**src/rtl/ch0re_ifetch.sv**
```systemverilog
// Instruction fetch: keeps up to two memory requests in flight, queues {pc, instr}
// pairs for decode in a 2-entry FIFO, and discards stale responses after a redirect.
module ch0re_ifetch #(
  parameter logic [63:0] RESET_PC = 64'h0,
  parameter int          FQ_DEPTH = 2
) (
  input  logic        clk,
  input  logic        rst,
  output logic        o_imem_req,
  output logic [63:0] o_imem_addr,
  input  logic        i_imem_gnt,
  input  logic        i_imem_rvalid,
  input  logic [31:0] i_imem_rdata,
  input  logic        i_redirect,
  input  logic [63:0] i_redirect_pc,
  input  logic        i_stall,
  output logic        o_valid,
  output logic [31:0] o_instr,
  output logic [63:0] o_pc
);

  typedef enum logic {RUN, FLUSH} state_t;
  state_t r_state, w_state_nxt;

  logic [63:0] r_fpc;
  logic [1:0]  r_outs, r_drop;
  logic [63:0] r_tag [2];
  logic        r_tag_wr, r_tag_rd;
  logic [63:0] r_fq_pc [2];
  logic [31:0] r_fq_ins [2];
  logic        r_fq_wr, r_fq_rd;
  logic [1:0]  r_fq_cnt;

  logic        w_req, w_acc, w_rsp, w_push, w_pop;
  logic [1:0]  w_outs_nxt, w_drop_nxt;
  logic        w_unused;

  assign w_unused = ^i_redirect_pc[1:0];

  // Queue slots plus in-flight requests never exceed the queue depth, so a push never overflows.
  assign w_req = !rst && (r_state == RUN) &&
                 (({1'b0, r_fq_cnt} + {1'b0, r_outs}) < 3'(FQ_DEPTH));
  assign w_acc      = w_req && i_imem_gnt;
  assign w_rsp      = i_imem_rvalid && (r_outs != 2'd0);
  assign w_push     = w_rsp && (r_drop == 2'd0) && !i_redirect;
  assign w_pop      = o_valid && !i_stall && !i_redirect;
  assign w_outs_nxt = r_outs + {1'b0, w_acc} - {1'b0, w_rsp};

  always_comb begin
    w_drop_nxt = r_drop;
    if (i_redirect) begin
      w_drop_nxt = w_outs_nxt;
    end else if (w_rsp && (r_drop != 2'd0)) begin
      w_drop_nxt = r_drop - 2'd1;
    end
  end

  always_comb begin
    w_state_nxt = r_state;
    case (r_state)
      RUN:     if (i_redirect && (w_drop_nxt != 2'd0)) w_state_nxt = FLUSH;
      FLUSH:   if (w_drop_nxt == 2'd0) w_state_nxt = RUN;
      default: w_state_nxt = RUN;
    endcase
  end

  always_ff @(posedge clk) begin
    if (rst) begin
      r_state  <= RUN;
      r_fpc    <= {RESET_PC[63:2], 2'b00};
      r_outs   <= 2'd0;
      r_drop   <= 2'd0;
      r_tag_wr <= 1'b0;
      r_tag_rd <= 1'b0;
      r_fq_wr  <= 1'b0;
      r_fq_rd  <= 1'b0;
      r_fq_cnt <= 2'd0;
    end else begin
      r_state <= w_state_nxt;
      r_outs  <= w_outs_nxt;
      r_drop  <= w_drop_nxt;
      if (i_redirect) begin
        r_fpc <= {i_redirect_pc[63:2], 2'b00};
      end else if (w_acc) begin
        r_fpc <= r_fpc + 64'd4;
      end
      // Tags keep following requests granted in a redirect cycle so stale responses pair up.
      if (w_acc) r_tag_wr <= !r_tag_wr;
      if (w_rsp) r_tag_rd <= !r_tag_rd;
      if (i_redirect) begin
        r_fq_wr  <= 1'b0;
        r_fq_rd  <= 1'b0;
        r_fq_cnt <= 2'd0;
      end else begin
        if (w_push) r_fq_wr <= !r_fq_wr;
        if (w_pop)  r_fq_rd <= !r_fq_rd;
        r_fq_cnt <= r_fq_cnt + {1'b0, w_push} - {1'b0, w_pop};
      end
    end
  end

  always_ff @(posedge clk) begin
    if (w_acc) r_tag[r_tag_wr] <= r_fpc;
    if (w_push) begin
      r_fq_pc[r_fq_wr]  <= r_tag[r_tag_rd];
      r_fq_ins[r_fq_wr] <= i_imem_rdata;
    end
  end

  assign o_imem_req  = w_req;
  assign o_imem_addr = r_fpc;
  assign o_valid     = !rst && (r_fq_cnt != 2'd0);
  assign o_instr     = o_valid ? r_fq_ins[r_fq_rd] : 32'h0000_0013;
  assign o_pc        = o_valid ? r_fq_pc[r_fq_rd] : 64'h0;

endmodule

```
**config.mk**
```make
export PLATFORM = ihp-sg13g2
export DESIGN_NAME = ch0re_ifetch
export DESIGN_NICKNAME = d
export VERILOG_FILES = /design/src/rtl/ch0re_ifetch.sv
export SDC_FILE = /design/constraint.sdc
export NUM_CORES = 1
export LEC_CHECK = 0
export ABC_CLOCK_PERIOD_IN_PS = 2700
export BUFFER_PORTS_ARGS = -buffer_cell sg13g2_buf_4
export CAP_MARGIN = 10
export CORE_MARGIN = 25
export CORE_UTILIZATION = 35
export DETAILED_ROUTE_END_ITERATION = 16
export PLACE_DENSITY_LB_ADDON = 0.2
export REMOVE_ABC_BUFFERS = 1
export SLEW_MARGIN = 0
export SYNTH_ARGS = -nofsm -noshare
export SYNTH_HDL_FRONTEND = slang
export SYNTH_SLANG_ARGS = --single-unit
```
**constraint.sdc**
```tcl
create_clock -name clk -period 2.7 [get_ports clk]
set_clock_uncertainty 0.05 [all_clocks]
set_input_delay 0.27 -clock clk [delete_from_list [all_inputs] [get_ports clk]]
set_output_delay 0.27 -clock clk [all_outputs]
set_load 0.02 [all_outputs]
```
== Yosys cells after proc, flatten, opt, wreduce, memory -nomap -nowiden ==
Memories as Yosys holds them, arrays and structs flattened. A register that Yosys moved wholly into a read port is not among the register bits.
Cells that the tools add are included.

* Output and inout bits: 162
* Word-level logic and storage cells: 67
* Bits in registers: 75
* Memories: 3
* Bits in writable memories: 320
* Input port bits: 102

{| class="wikitable"
|+ Memories
! name !! words !! bits a word !! read ports !! clocked after memory_dff !! write ports !! line !! source
|-
| r_fq_pc || 2 || 64 || 1 || 1 || 1 || 29 || <nowiki>logic [63:0] r_fq_pc [2];</nowiki>
|-
| r_tag || 2 || 64 || 1 || 1 || 1 || 27 || <nowiki>logic [63:0] r_tag [2];</nowiki>
|-
| r_fq_ins || 2 || 32 || 1 || 1 || 1 || 30 || <nowiki>logic [31:0] r_fq_ins [2];</nowiki>
|}

* Muxes and demuxes: 19
* Add/sub/neg operators: 7
* $lt $le $gt $ge: 1
* Bitwise logic cells: 1
* Reductions and logical operators: 26

{| class="wikitable"
|+ Operators with widths
! kind !! count
|-
| $mux W64 || 3
|-
| $add A64 B3 Y64 const B || 1
|-
| $mux W32 || 1
|-
| $mux W1 || 12
|-
| $logic_and A1 B1 Y1 || 11
|-
| $reduce_bool A2 Y1 || 5
|-
| $logic_not A1 Y1 || 7
|-
| $add A2 B1 Y2 || 2
|-
| $logic_not A2 Y1 || 2
|-
| $mux W2 || 2
|-
| $sub A2 B1 Y2 || 2
|-
| $add A2 B2 Y3 || 1
|-
| $lt A3 B2 Y1 const B || 1
|-
| $pmux W1 S2 || 1
|-
| $reduce_or A2 Y1 || 1
|-
| $sub A2 B1 Y2 const B || 1
|-
| $not A1 Y1 || 1
|}

== Logic depth before layout (Yosys ltp) ==
Gate-level depths: netlist of run 1.

* Word-level depth: 11
* Depth in mapped cells: 11
* Mapped depth without buffers: 6

== Least setup slack after synthesis of run 1 ==
No wires, ideal clock.

* Path kind: reg-to-reg
* Start: reg r_fpc[11], in the netlist o_imem_addr[11]
* End: reg r_fpc[34], in the netlist o_imem_addr[34]
* Path buffers: 4
* Clock period less this slack: 1597 ps
* Data required time: 2521 ps
* Stages on the path, launching flop included: 11
* Setup time: 129 ps
* Slack: 1103 ps
* Arrival time: 1417 ps
* Cells stage by stage: dfrbpq_1 > buf_8 > and4_1 > buf_2 > and4_1 > buf_4 > and4_1 > buf_4 > nand4_1 > mux2_1 > nor3_1

* Word-level cells in the longest chain between the ends: 3

{| class="wikitable"
|+ Ends and longest elaborated chain
! what !! line !! source
|-
| start, declared || 25 || <nowiki>logic [63:0] r_fpc;</nowiki>
|-
| start signal, assigned || 70 || <nowiki>r_fpc <= {RESET_PC[63:2], 2'b00};</nowiki>
|-
| start signal, assigned || 83 || <nowiki>r_fpc <= {i_redirect_pc[63:2], 2'b00};</nowiki>
|-
| start signal, assigned || 85 || <nowiki>r_fpc <= r_fpc + 64'd4;</nowiki>
|-
| $add A64 B3 Y64 || 85 ||
|-
| $mux W64 || 84 || <nowiki>end else if (w_acc) begin</nowiki>
|-
| $mux W64 || 82 || <nowiki>if (i_redirect) begin</nowiki>
|}

Every way passes these cells. The select of a mux whose other input is x is not followed.
A chain may end at the register's enable or synchronous reset.

== Worst setup path after layout of run 1 ==
* Start: reg r_fpc[20], in the netlist o_imem_addr[20]
* End: reg r_fpc[45], in the netlist o_imem_addr[45]

The elaborated chain is that of the path after synthesis.

==> results of run 1 <==
## cell type report
| cell class | instances | area share (%) |
|---|---|---|
| clock buffers | 66 | 6.908 |
| flip-flops and latches | 387 | 43.74 |
| multi-input cells | 1279 | 30.28 |
| tie cells | 391 | 6.547 |
| inverters | 31 | 0.3893 |
| repair buffers | 458 | 12.14 |
## layout by cell type, fill, tap and decap left out
master    netlist  routed
a21o_1          4       4
a21oi_1       250     250
a22oi_1         1       1
and2_1         19      19
and3_1          7       7
and4_1         13      13
buf_1          98     189
buf_16          2      66
buf_2          60       8
buf_4          21     258
buf_8          17       3
dfrbpq_1      387     387
inv_1          31      31
mux2_1        159     159
nand2_1       156     156
nand2_2         1       1
nand2b_1       10      10
nand3_1        26      26
nand3b_1        1       1
nand4_1        21      21
nor2_1        194     194
nor2b_1       158     158
nor3_1         25      25
nor3_2          6       6
nor4_1         14      14
nor4_2         16      16
o21ai_1       141     141
or2_1           3       3
or3_1           6       6
tiehi           1     387
tielo           1       4
xnor2_1        41      41
xor2_1          7       7
## routing by layer
| metal | share of wire, % | global-route usage, % |
|---|---|---|
| Metal5 | 0 | 0 |
| Metal4 | 0.40 | 0 |
| Metal3 | 47 | 12.73 |
| Metal2 | 52 | 17.40 |
## final timing paths
kind	startpoint	endpoint
setup / recovery	o_imem_addr[20]	o_imem_addr[45]
hold / removal	i_redirect_pc[47]	o_imem_addr[47]
setup reg to reg	o_imem_addr[20]	o_imem_addr[45]
hold reg to reg	r_tag[0][15]	r_tag[0][15]
## report_power, final
group	internal [mW]	switching, mW
Sequential	8.99	0.319
Combinational	0.831	0.726
Clock	3.55	1.78
Total	13.4	2.83
## through the flow
| step | util, % | instances |
|---|---|---|
| global placement | 41.66 | 2546 |
| detailed placement | 41.66 | 2546 |
| CTS | 44.75 | 2612 |
| floorplan | - | 2088 |
| finish | 44.75 | 2612 |
| global route | 44.75 | 2612 |
## logic make-up after synthesis
kind of cell,synth area share (%)
simple gates,17.28
mux,8.407
compound gates,10.52
xor+xnor,2.030
other cells,0.04230
flops,55.25
buf+inv,6.472
## worst max-delay path: cells and delay by family (launching register included)
kind            cells  cell delay (ps)
simple gates        4             1070
compound gates      1               60
buf+inv             2              500
xor+xnor            1              120
flops               1              230
## sequential cells by signal, indices dropped and copies added (netlist names), 2 cells and up, named ones only
register / count
o_imem_addr: 62
r_drop: 2
r_fq_cnt: 2
r_fq_ins: 64
r_fq_pc: 124
r_outs: 2
r_tag: 124
==> results.json, run 1 <==
{
  "clkSlewWorstSetupHoldPaths_ps": 30,
  "crit_required_ps": 2810,
  "cts_tree": "done",
  "ir_drop_uv": 5913,
  "pre_cts_slack_ps": 521.3,
  "gp_congestion": 0.5374,
  "grt_use_total_pct": 7.428,
  "cpPeakStageDelay_ps": 430,
  "setup_viol": 0,
  "placed_area_sq_mm": 0.04035,
  "p_leak_nw": 3616,
  "cts_sinks": 387,
  "clockBufferDepth": 3,
  "cts_resized": 0,
  "ff2ff_path_depth": 8,
  "r2r_slack_ps": 520,
  "drv_fanout": 0,
  "vias": 14020,
  "post-route-min-period_ps": 2176,
  "holdPathStages": 3,
  "die_x_microns": 363.1,
  "hold_viol_final": 0,
  "hold_slack_ps": 89.40,
  "fmax_mhz": 459.6,
  "regArea_sq_mm": 0.01896,
  "grt_remaining_overflow": 0,
  "crit_arrival_ps": 2290,
  "ys_seq_area_share_pct": 55.25,
  "design_area_sq_mm": 0.04334,
  "wirelength_microns": 76160,
  "detail-route-antenna-nets": 0,
  "synth_top_area_share_pct": 55.25,
  "drtIter0Drc": 472,
  "hold_buffers": 0,
  "netlist_area_sq_mm": 0.03432,
  "fillerInstances": 5726,
  "start_kind": "register",
  "synth_area_leader_cell": "dfrbpq_1",
  "tap_cells": 0,
  "final.setup.tns_ps": 0,
  "slew_viol_final": 0,
  "endpoint_kind": "register",
  "portBuffers": 257,
  "wl_metal4_microns": 302,
  "drc": 0,
  "htreeDepth": 3,
  "routedWlPerCell_microns": 29.16,
  "core_sq_mm": 0.09686,
  "die_y_microns": 363.1,
  "die-area_sq_mm": 0.1319,
  "viasPerCell": 5.368,
  "synth_ff_type": "dfrbpq_1",
  "cts-root-buf": "buf_16",
  "setup_ws_ps": 524.3,
  "crit_chain": "nand3_1 > nor4_1 > buf_1 > nand3_1 > buf_1 > nor4_2 > xnor2_1 > o21ai_1",
  "routed-wl-metal3_microns": 35910,
  "yosysWarnings": 1,
  "tightest_slew_ps": 483.1,
  "cts_buffers": 58,
  "synth_cells": 1897,
  "path_class": "reg2reg",
  "grt_pass1_vias": 14890,
  "ys_top_cells_by_count": "387 x dfrbpq_1, 250 x a21oi_1, 194 x nor2_1, 159 x mux2_1, 158 x nor2b_1",
  "io_pins": 264,
  "cts_setup_buffers": 0,
  "multi_input_area_sq_mm": 0.01312,
  "drt_pass1_iterations": 4,
  "grt_max_degree": 9,
  "yosys.cell_types.count": 33,
  "cellPowerDensity_mw_per_mm2": 373.9,
  "ys_seq_elements": 387,
  "synthTopCellsByArea": "dfrbpq_1 55%, mux2_1 8.4%, a21oi_1 6.6%",
  "rsz0062_at_grt": "false",
  "nets": 2708,
  "dp_hpwl_microns": 60940,
  "finalCritPeriodShare_pct": 80.58,
  "max_cap_violations": 0,
  "initial_utilization_pct": 35.43,
  "finalPower_mw": 16.20,
  "area.growth.synth_to_final_pct": 26.30,
  "clock_latency_ps": 290,
  "grt_first_pass_wirelength_microns": 112400,
  "yosysMostFrequentCell": "dfrbpq_1",
  "drive_above_1_share_pct": 13.71,
  "slew_headroom_pct": 80.73,
  "hold_path.class": "in2reg",
  "crit_slowest_cell": "nand3_1",
  "diodes": 0,
  "avgSynthCellArea_sq_um": 18.09,
  "path_max_fanout": 8,
  "rows": 82,
  "wl_metal2_microns": 39950,
  "status": "completed",
  "antenna_found_initial": 0
}
Power figures use the tool's default switching activity.
==> run 2, diff against run 1 <==
--- a/config.mk
+++ b/config.mk
@@ -5,7 +5,7 @@
 export SDC_FILE = /design/constraint.sdc
 export NUM_CORES = 1
 export LEC_CHECK = 0
-export ABC_CLOCK_PERIOD_IN_PS = 2700
+export ABC_CLOCK_PERIOD_IN_PS = 2000
 export BUFFER_PORTS_ARGS = -buffer_cell sg13g2_buf_4
 export CAP_MARGIN = 10
 export CORE_MARGIN = 25
==> constraint.sdc (replaced) <==
create_clock -name clk -period 2 [get_ports clk]
set_clock_uncertainty 0.05 [all_clocks]
set_input_delay 0.2 -clock clk [delete_from_list [all_inputs] [get_ports clk]]
set_output_delay 0.2 -clock clk [all_outputs]
set_load 0.02 [all_outputs]
==> results.json, run 2 (synthesis gave the netlist of run 1 again) <==
{
  "status": "completed",
  "io_pins": 264,
  "cts-root-buf": "buf_16",
  "cellPowerDensity_mw_per_mm2": 491.1,
  "crit_slowest_cell": "nand3_1",
  "path_class": "reg2reg",
  "vias": 14290,
  "portBuffers": 257,
  "finalCritPeriodShare_pct": 91.83,
  "drtIter0Drc": 483,
  "routedWlPerCell_microns": 27.95,
  "drv_fanout": 0,
  "grt_first_pass_wirelength_microns": 113400,
  "crit_chain": "and4_1 > and4_1 > nand3_1 > buf_4 > nor4_2 > or3_1 > and4_1",
  "drc": 0,
  "endpoint_kind": "register",
  "clockBufferDepth": 3,
  "rows": 82,
  "start_kind": "register",
  "crit_family": "simple AND/OR/NAND/NOR gates",
  "area.growth.synth_to_final_pct": 30.21,
  "antenna_found_initial": 0,
  "dp.cells": 2588,
  "tap_cells": 0,
  "drt_pass1_iterations": 6,
  "max_cap_violations": 0,
  "top_regs": "r_fq_pc (124), r_tag (124), r_fq_ins (64)",
  "crit_required_ps": 2120,
  "clock_latency_ps": 290,
  "ir_drop_uv": 13000,
  "path_max_fanout": 6,
  "crit_arrival_ps": 1960,
  "gp_congestion": 0.5354,
  "die_x_microns": 363.1,
  "slew_viol_final": 0,
  "drive_above_1_share_pct": 14.32,
  "grt_use_total_pct": 7.451,
  "final_cell_mix": "387 x dfrbpq_1, 387 x tiehi, 270 x buf_4",
  "hold_path.class": "in2reg",
  "die-area_sq_mm": 0.1319,
  "core_sq_mm": 0.09686,
  "slew_headroom_pct": 84.19,
  "cts_buffers": 58,
  "die_y_microns": 363.1,
  "viasPerCell": 5.276,
  "clkSlewWorstSetupHoldPaths_ps": 30,
  "hold_viol_final": 0,
  "final_core_util_pct": 46.13,
  "p_leak_nw": 3550,
  "grt_max_degree": 9,
  "wirelength_microns": 75730,
  "final.setup.tns_ps": 0,
  "fmax_mhz": 544.5,
  "dp_hpwl_microns": 60810,
  "grt_pass1_vias": 15540,
  "setup_viol": 0,
  "initial_utilization_pct": 35.43,
  "rsz0062_at_grt": "false",
  "nets": 2805,
  "tightest_slew_ps": 396.4,
  "final_cells": 2709,
  "grt_remaining_overflow": 0,
  "worst_path_most_repeated_cell": "and4_1",
  "path_buf_inv": 1,
  "htreeDepth": 3,
  "cpPeakStageDelay_ps": 300,
  "cts_tree": "done",
  "detail-route-antenna-nets": 0,
  "post-route-min-period_ps": 1837,
  "diodes": 0,
  "cts_sinks": 387
}
[run 2: cell count changes in the layout (fill, tap and decap cells not counted)]
| cell | before | now |
|---|---|---|
| buf_1 | 189 | 204 |
| nor4_2 | 16 | 17 |
| nor4_1 | 14 | 13 |
| buf_4 | 258 | 270 |
| buf_8 | 3 | 5 |
| buf_2 | 8 | 23 |
| dlygate4sd3_1 | 0 | 53 |
[run 2: worst paths after layout]
path | endpoint | cells after the start | startpoint | slack, ps
max | o_imem_addr[57] | 7 | o_imem_addr[6] | 160
min | o_imem_addr[2] | 3 | i_redirect_pc[2] | 60
max reg2reg | o_imem_addr[57] | 7 | o_imem_addr[6] | 160
min reg2reg | r_tag[0][21] | 2 | r_tag[0][21] | 230
[run 2: per-layer routing]
| layer | vias to the layer above | track usage, % | routed length, microns |
|---|---|---|---|
| Metal3 | 101 | 12.94 | 35540 |
| Metal2 | 6290 | 17.24 | 39720 |
| Metal4 | 0 | 0 | 462 |
| Metal1 | 7902 | - | - |
| Metal5 | - | 0 | 0 |
[run 2: worst reg2reg max path, delay by kind of cell (launching register included)]
family                 cells  stage delay [ps]
AND/OR/NAND/NOR            6             1250
buffers and inverters      1              170
flip-flops                 1              260
[run 2: where the power goes]
group          switching, mW  total [mW]  internal (mW)
Clock                   2.40        7.19           4.79
Sequential             0.422        12.6           12.1
Combinational          0.994        2.19           1.19
Total                   3.82        21.9           18.1
[run 2: metrics by stage]
| step | hold slack, ps | total power [mW] | setup slack, ps | instance area, sq um |
|---|---|---|---|---|
| final | 59.52 | 21.94 | 163.4 | 44680 |
| after global routing | 0.8467 | 22.71 | 16.41 | 44680 |
| after CTS | 0.5966 | 22.08 | 26.87 | 44630 |
| after detailed placement | 224.8 | 14.78 | -43.12 | 40790 |
| after global placement | 219.9 | 14.70 | -44.46 | 40790 |
| after floorplan | 202.7 | 14.09 | -4204 | 35090 |
[run 2: layout make-up]
type,count,area (sq um)
fillers,5704,52170
flip-flops and latches,387,18960
multi-input cells,1279,13130
repair buffers,555,6592
clock buffers,66,2994
tie cells,391,2838
inverters,31,168.7
[run 2: what timing repair did]
item,CTS,global route
resized for setup,1,0
endpoints found under the setup margin,7,11
setup buffers,0,2
hold buffers,51,2
pin swaps,0,1
hold endpoints to repair,65,4
==> run 3, diff against run 2 <==
--- a/config.mk
+++ b/config.mk
@@ -10,8 +10,9 @@
 export CAP_MARGIN = 10
 export CORE_MARGIN = 25
 export CORE_UTILIZATION = 35
+export CTS_BUF_LIST = sg13g2_buf_16
 export DETAILED_ROUTE_END_ITERATION = 16
-export PLACE_DENSITY_LB_ADDON = 0.2
+export PLACE_DENSITY = 0.6
 export REMOVE_ABC_BUFFERS = 1
 export SLEW_MARGIN = 0
 export SYNTH_ARGS = -nofsm -noshare
==> results.json, run 3 (synthesis gave the netlist of run 1 again) <==
{
  "status": "completed",
  "grt_remaining_overflow": 0,
  "initial_utilization_pct": 35.43,
  "holdPathStages": 2,
  "io_pins": 264,
  "die-area_sq_mm": 0.1319,
  "detail-route-antenna-nets": 0,
  "r2r-start": "o_imem_addr[13]",
  "cpPeakStageDelay_ps": 310,
  "final_cell_mix": "387 x dfrbpq_1, 387 x tiehi, 271 x buf_4",
  "crit_chain": "nand4_1 > nor2_1 > nand3_1 > buf_1 > nor4_2 > or3_1 > and4_1",
  "grt_pass1_vias": 15340,
  "crit_end": "o_imem_addr[57]",
  "dp.cells": 2592,
  "post-route-min-period_ps": 1863,
  "vias": 14470,
  "wl_metal2_microns": 40300,
  "cellPowerDensity_mw_per_mm2": 491.6,
  "slew_headroom_pct": 84.59,
  "hold_path.class": "in2reg",
  "drv_fanout": 0,
  "dp_hpwl_microns": 61940,
  "routedWlPerCell_microns": 28.44,
  "finalCritPeriodShare_pct": 93.15,
  "final_cells": 2707,
  "pre_cts_slack_ps": 37.42,
  "drc": 0,
  "p_leak_nw": 3549,
  "start_kind": "register",
  "diodes": 0,
  "setup_viol": 0,
  "rsz0062_at_grt": "false",
  "tap_cells": 0,
  "clockBufferDepth": 3,
  "tightest_slew_ps": 386.5,
  "drive_above_1_share_pct": 14.78,
  "endpoint_kind": "register",
  "cts-root-buf": "buf_16",
  "path_max_fanout": 8,
  "grt_first_pass_wirelength_microns": 114400,
  "antenna_found_initial": 0,
  "hold_viol_final": 0,
  "fmax_mhz": 536.8,
  "hold_slack_ps": 44.68,
  "top_regs": "r_fq_pc (124), r_tag (124), r_fq_ins (64)",
  "gp_congestion": 0.5485,
  "htreeDepth": 3,
  "rows": 82,
  "final_core_util_pct": 46.19,
  "cts_tree": "done",
  "die_x_microns": 363.1,
  "area.growth.synth_to_final_pct": 30.36,
  "core_sq_mm": 0.09686,
  "r2r_slack_ps": 140,
  "rr_endpoint": "o_imem_addr[57]",
  "setup_ws_ps": 137.0,
  "path_class": "reg2reg",
  "max_cap_violations": 0,
  "slew_viol_final": 0,
  "wirelength_microns": 76990,
  "viasPerCell": 5.347,
  "ff2ff_path_depth": 7,
  "die_y_microns": 363.1,
  "crit_arrival_ps": 1980,
  "portBuffers": 257,
  "drt_pass1_iterations": 4,
  "nets": 2803,
  "final.setup.tns_ps": 0,
  "routed-wl-metal3_microns": 35970,
  "ir_drop_uv": 7098,
  "crit_required_ps": 2120,
  "crit_slowest_cell": "dfrbpq_1",
  "clkSlewWorstSetupHoldPaths_ps": 30,
  "grt_use_total_pct": 7.521,
  "grt_max_degree": 9,
  "wl_metal4_microns": 717,
  "cts_sinks": 387,
  "crit_start": "o_imem_addr[13]",
  "clock_latency_ps": 290,
  "drtIter0Drc": 545,
  "cts_buffers": 58
}
## run 3: worst min path at each step
stage / start / endpoint / slack (ps)
6_report: rst / o_imem_addr[27] / 40
5_1_grt: i_imem_rdata[11] / r_fq_ins[1][11] / 2
4_1_cts: i_imem_rdata[1] / r_fq_ins[0][1] / 0.2
3_5_place_dp: r_tag[0][23] / r_tag[0][23] / 220
3_3_place_gp: r_tag[0][15] / r_tag[0][15] / 220
2_1_floorplan: rst / o_imem_addr[11] / 200
## run 3: what timing repair did
action / CTS / global route
setup buffers: 0 / 1
endpoints found under the setup margin: 0 / 19
gates resized for setup: 0 / 1
hold buffers: 34 / 14
hold endpoints to repair: 42 / 17
## run 3: layout make-up
class / instances / area (sq um)
sequential: 387 / 18960
clock buffer: 66 / 2994
multi-input combinational: 1279 / 13130
inverter: 31 / 168.7
timing repair buffer: 553 / 6646
fill: 5693 / 52120
tie: 391 / 2838
## run 3: critical path: cells and delay by family, from the launching register on
| family | cells | cell delay, ps |
|---|---|---|
| DFF | 1 | 310 |
| and+or+nand+nor | 6 | 1140 |
| buffers and inverters | 1 | 240 |
## run 3: routing by layer
layer | vias to the layer above | part of all wire [%] | track usage, %
Metal2 | 6458 | 52 | 17.45
Metal4 | 0 | 0.93 | 0.1209
Metal1 | 7898 | - | -
Metal5 | - | 0 | 0
Metal3 | 118 | 47 | 12.93
## run 3: per-stage QoR
stage	area, sq um	total power [mW]
CTS	44480	22.10
floorplan	35090	14.09
finish	44730	21.99
global route	44730	22.76
global placement	40930	14.72
detailed placement	40930	14.82
## run 3: report_power, final
part / internal (mW) / total, mW / switching, mW
sequential: 12.1 / 12.6 / 0.422
combinational: 1.20 / 2.22 / 1.02
clock: 4.79 / 7.21 / 2.42
total: 18.1 / 22.0 / 3.86
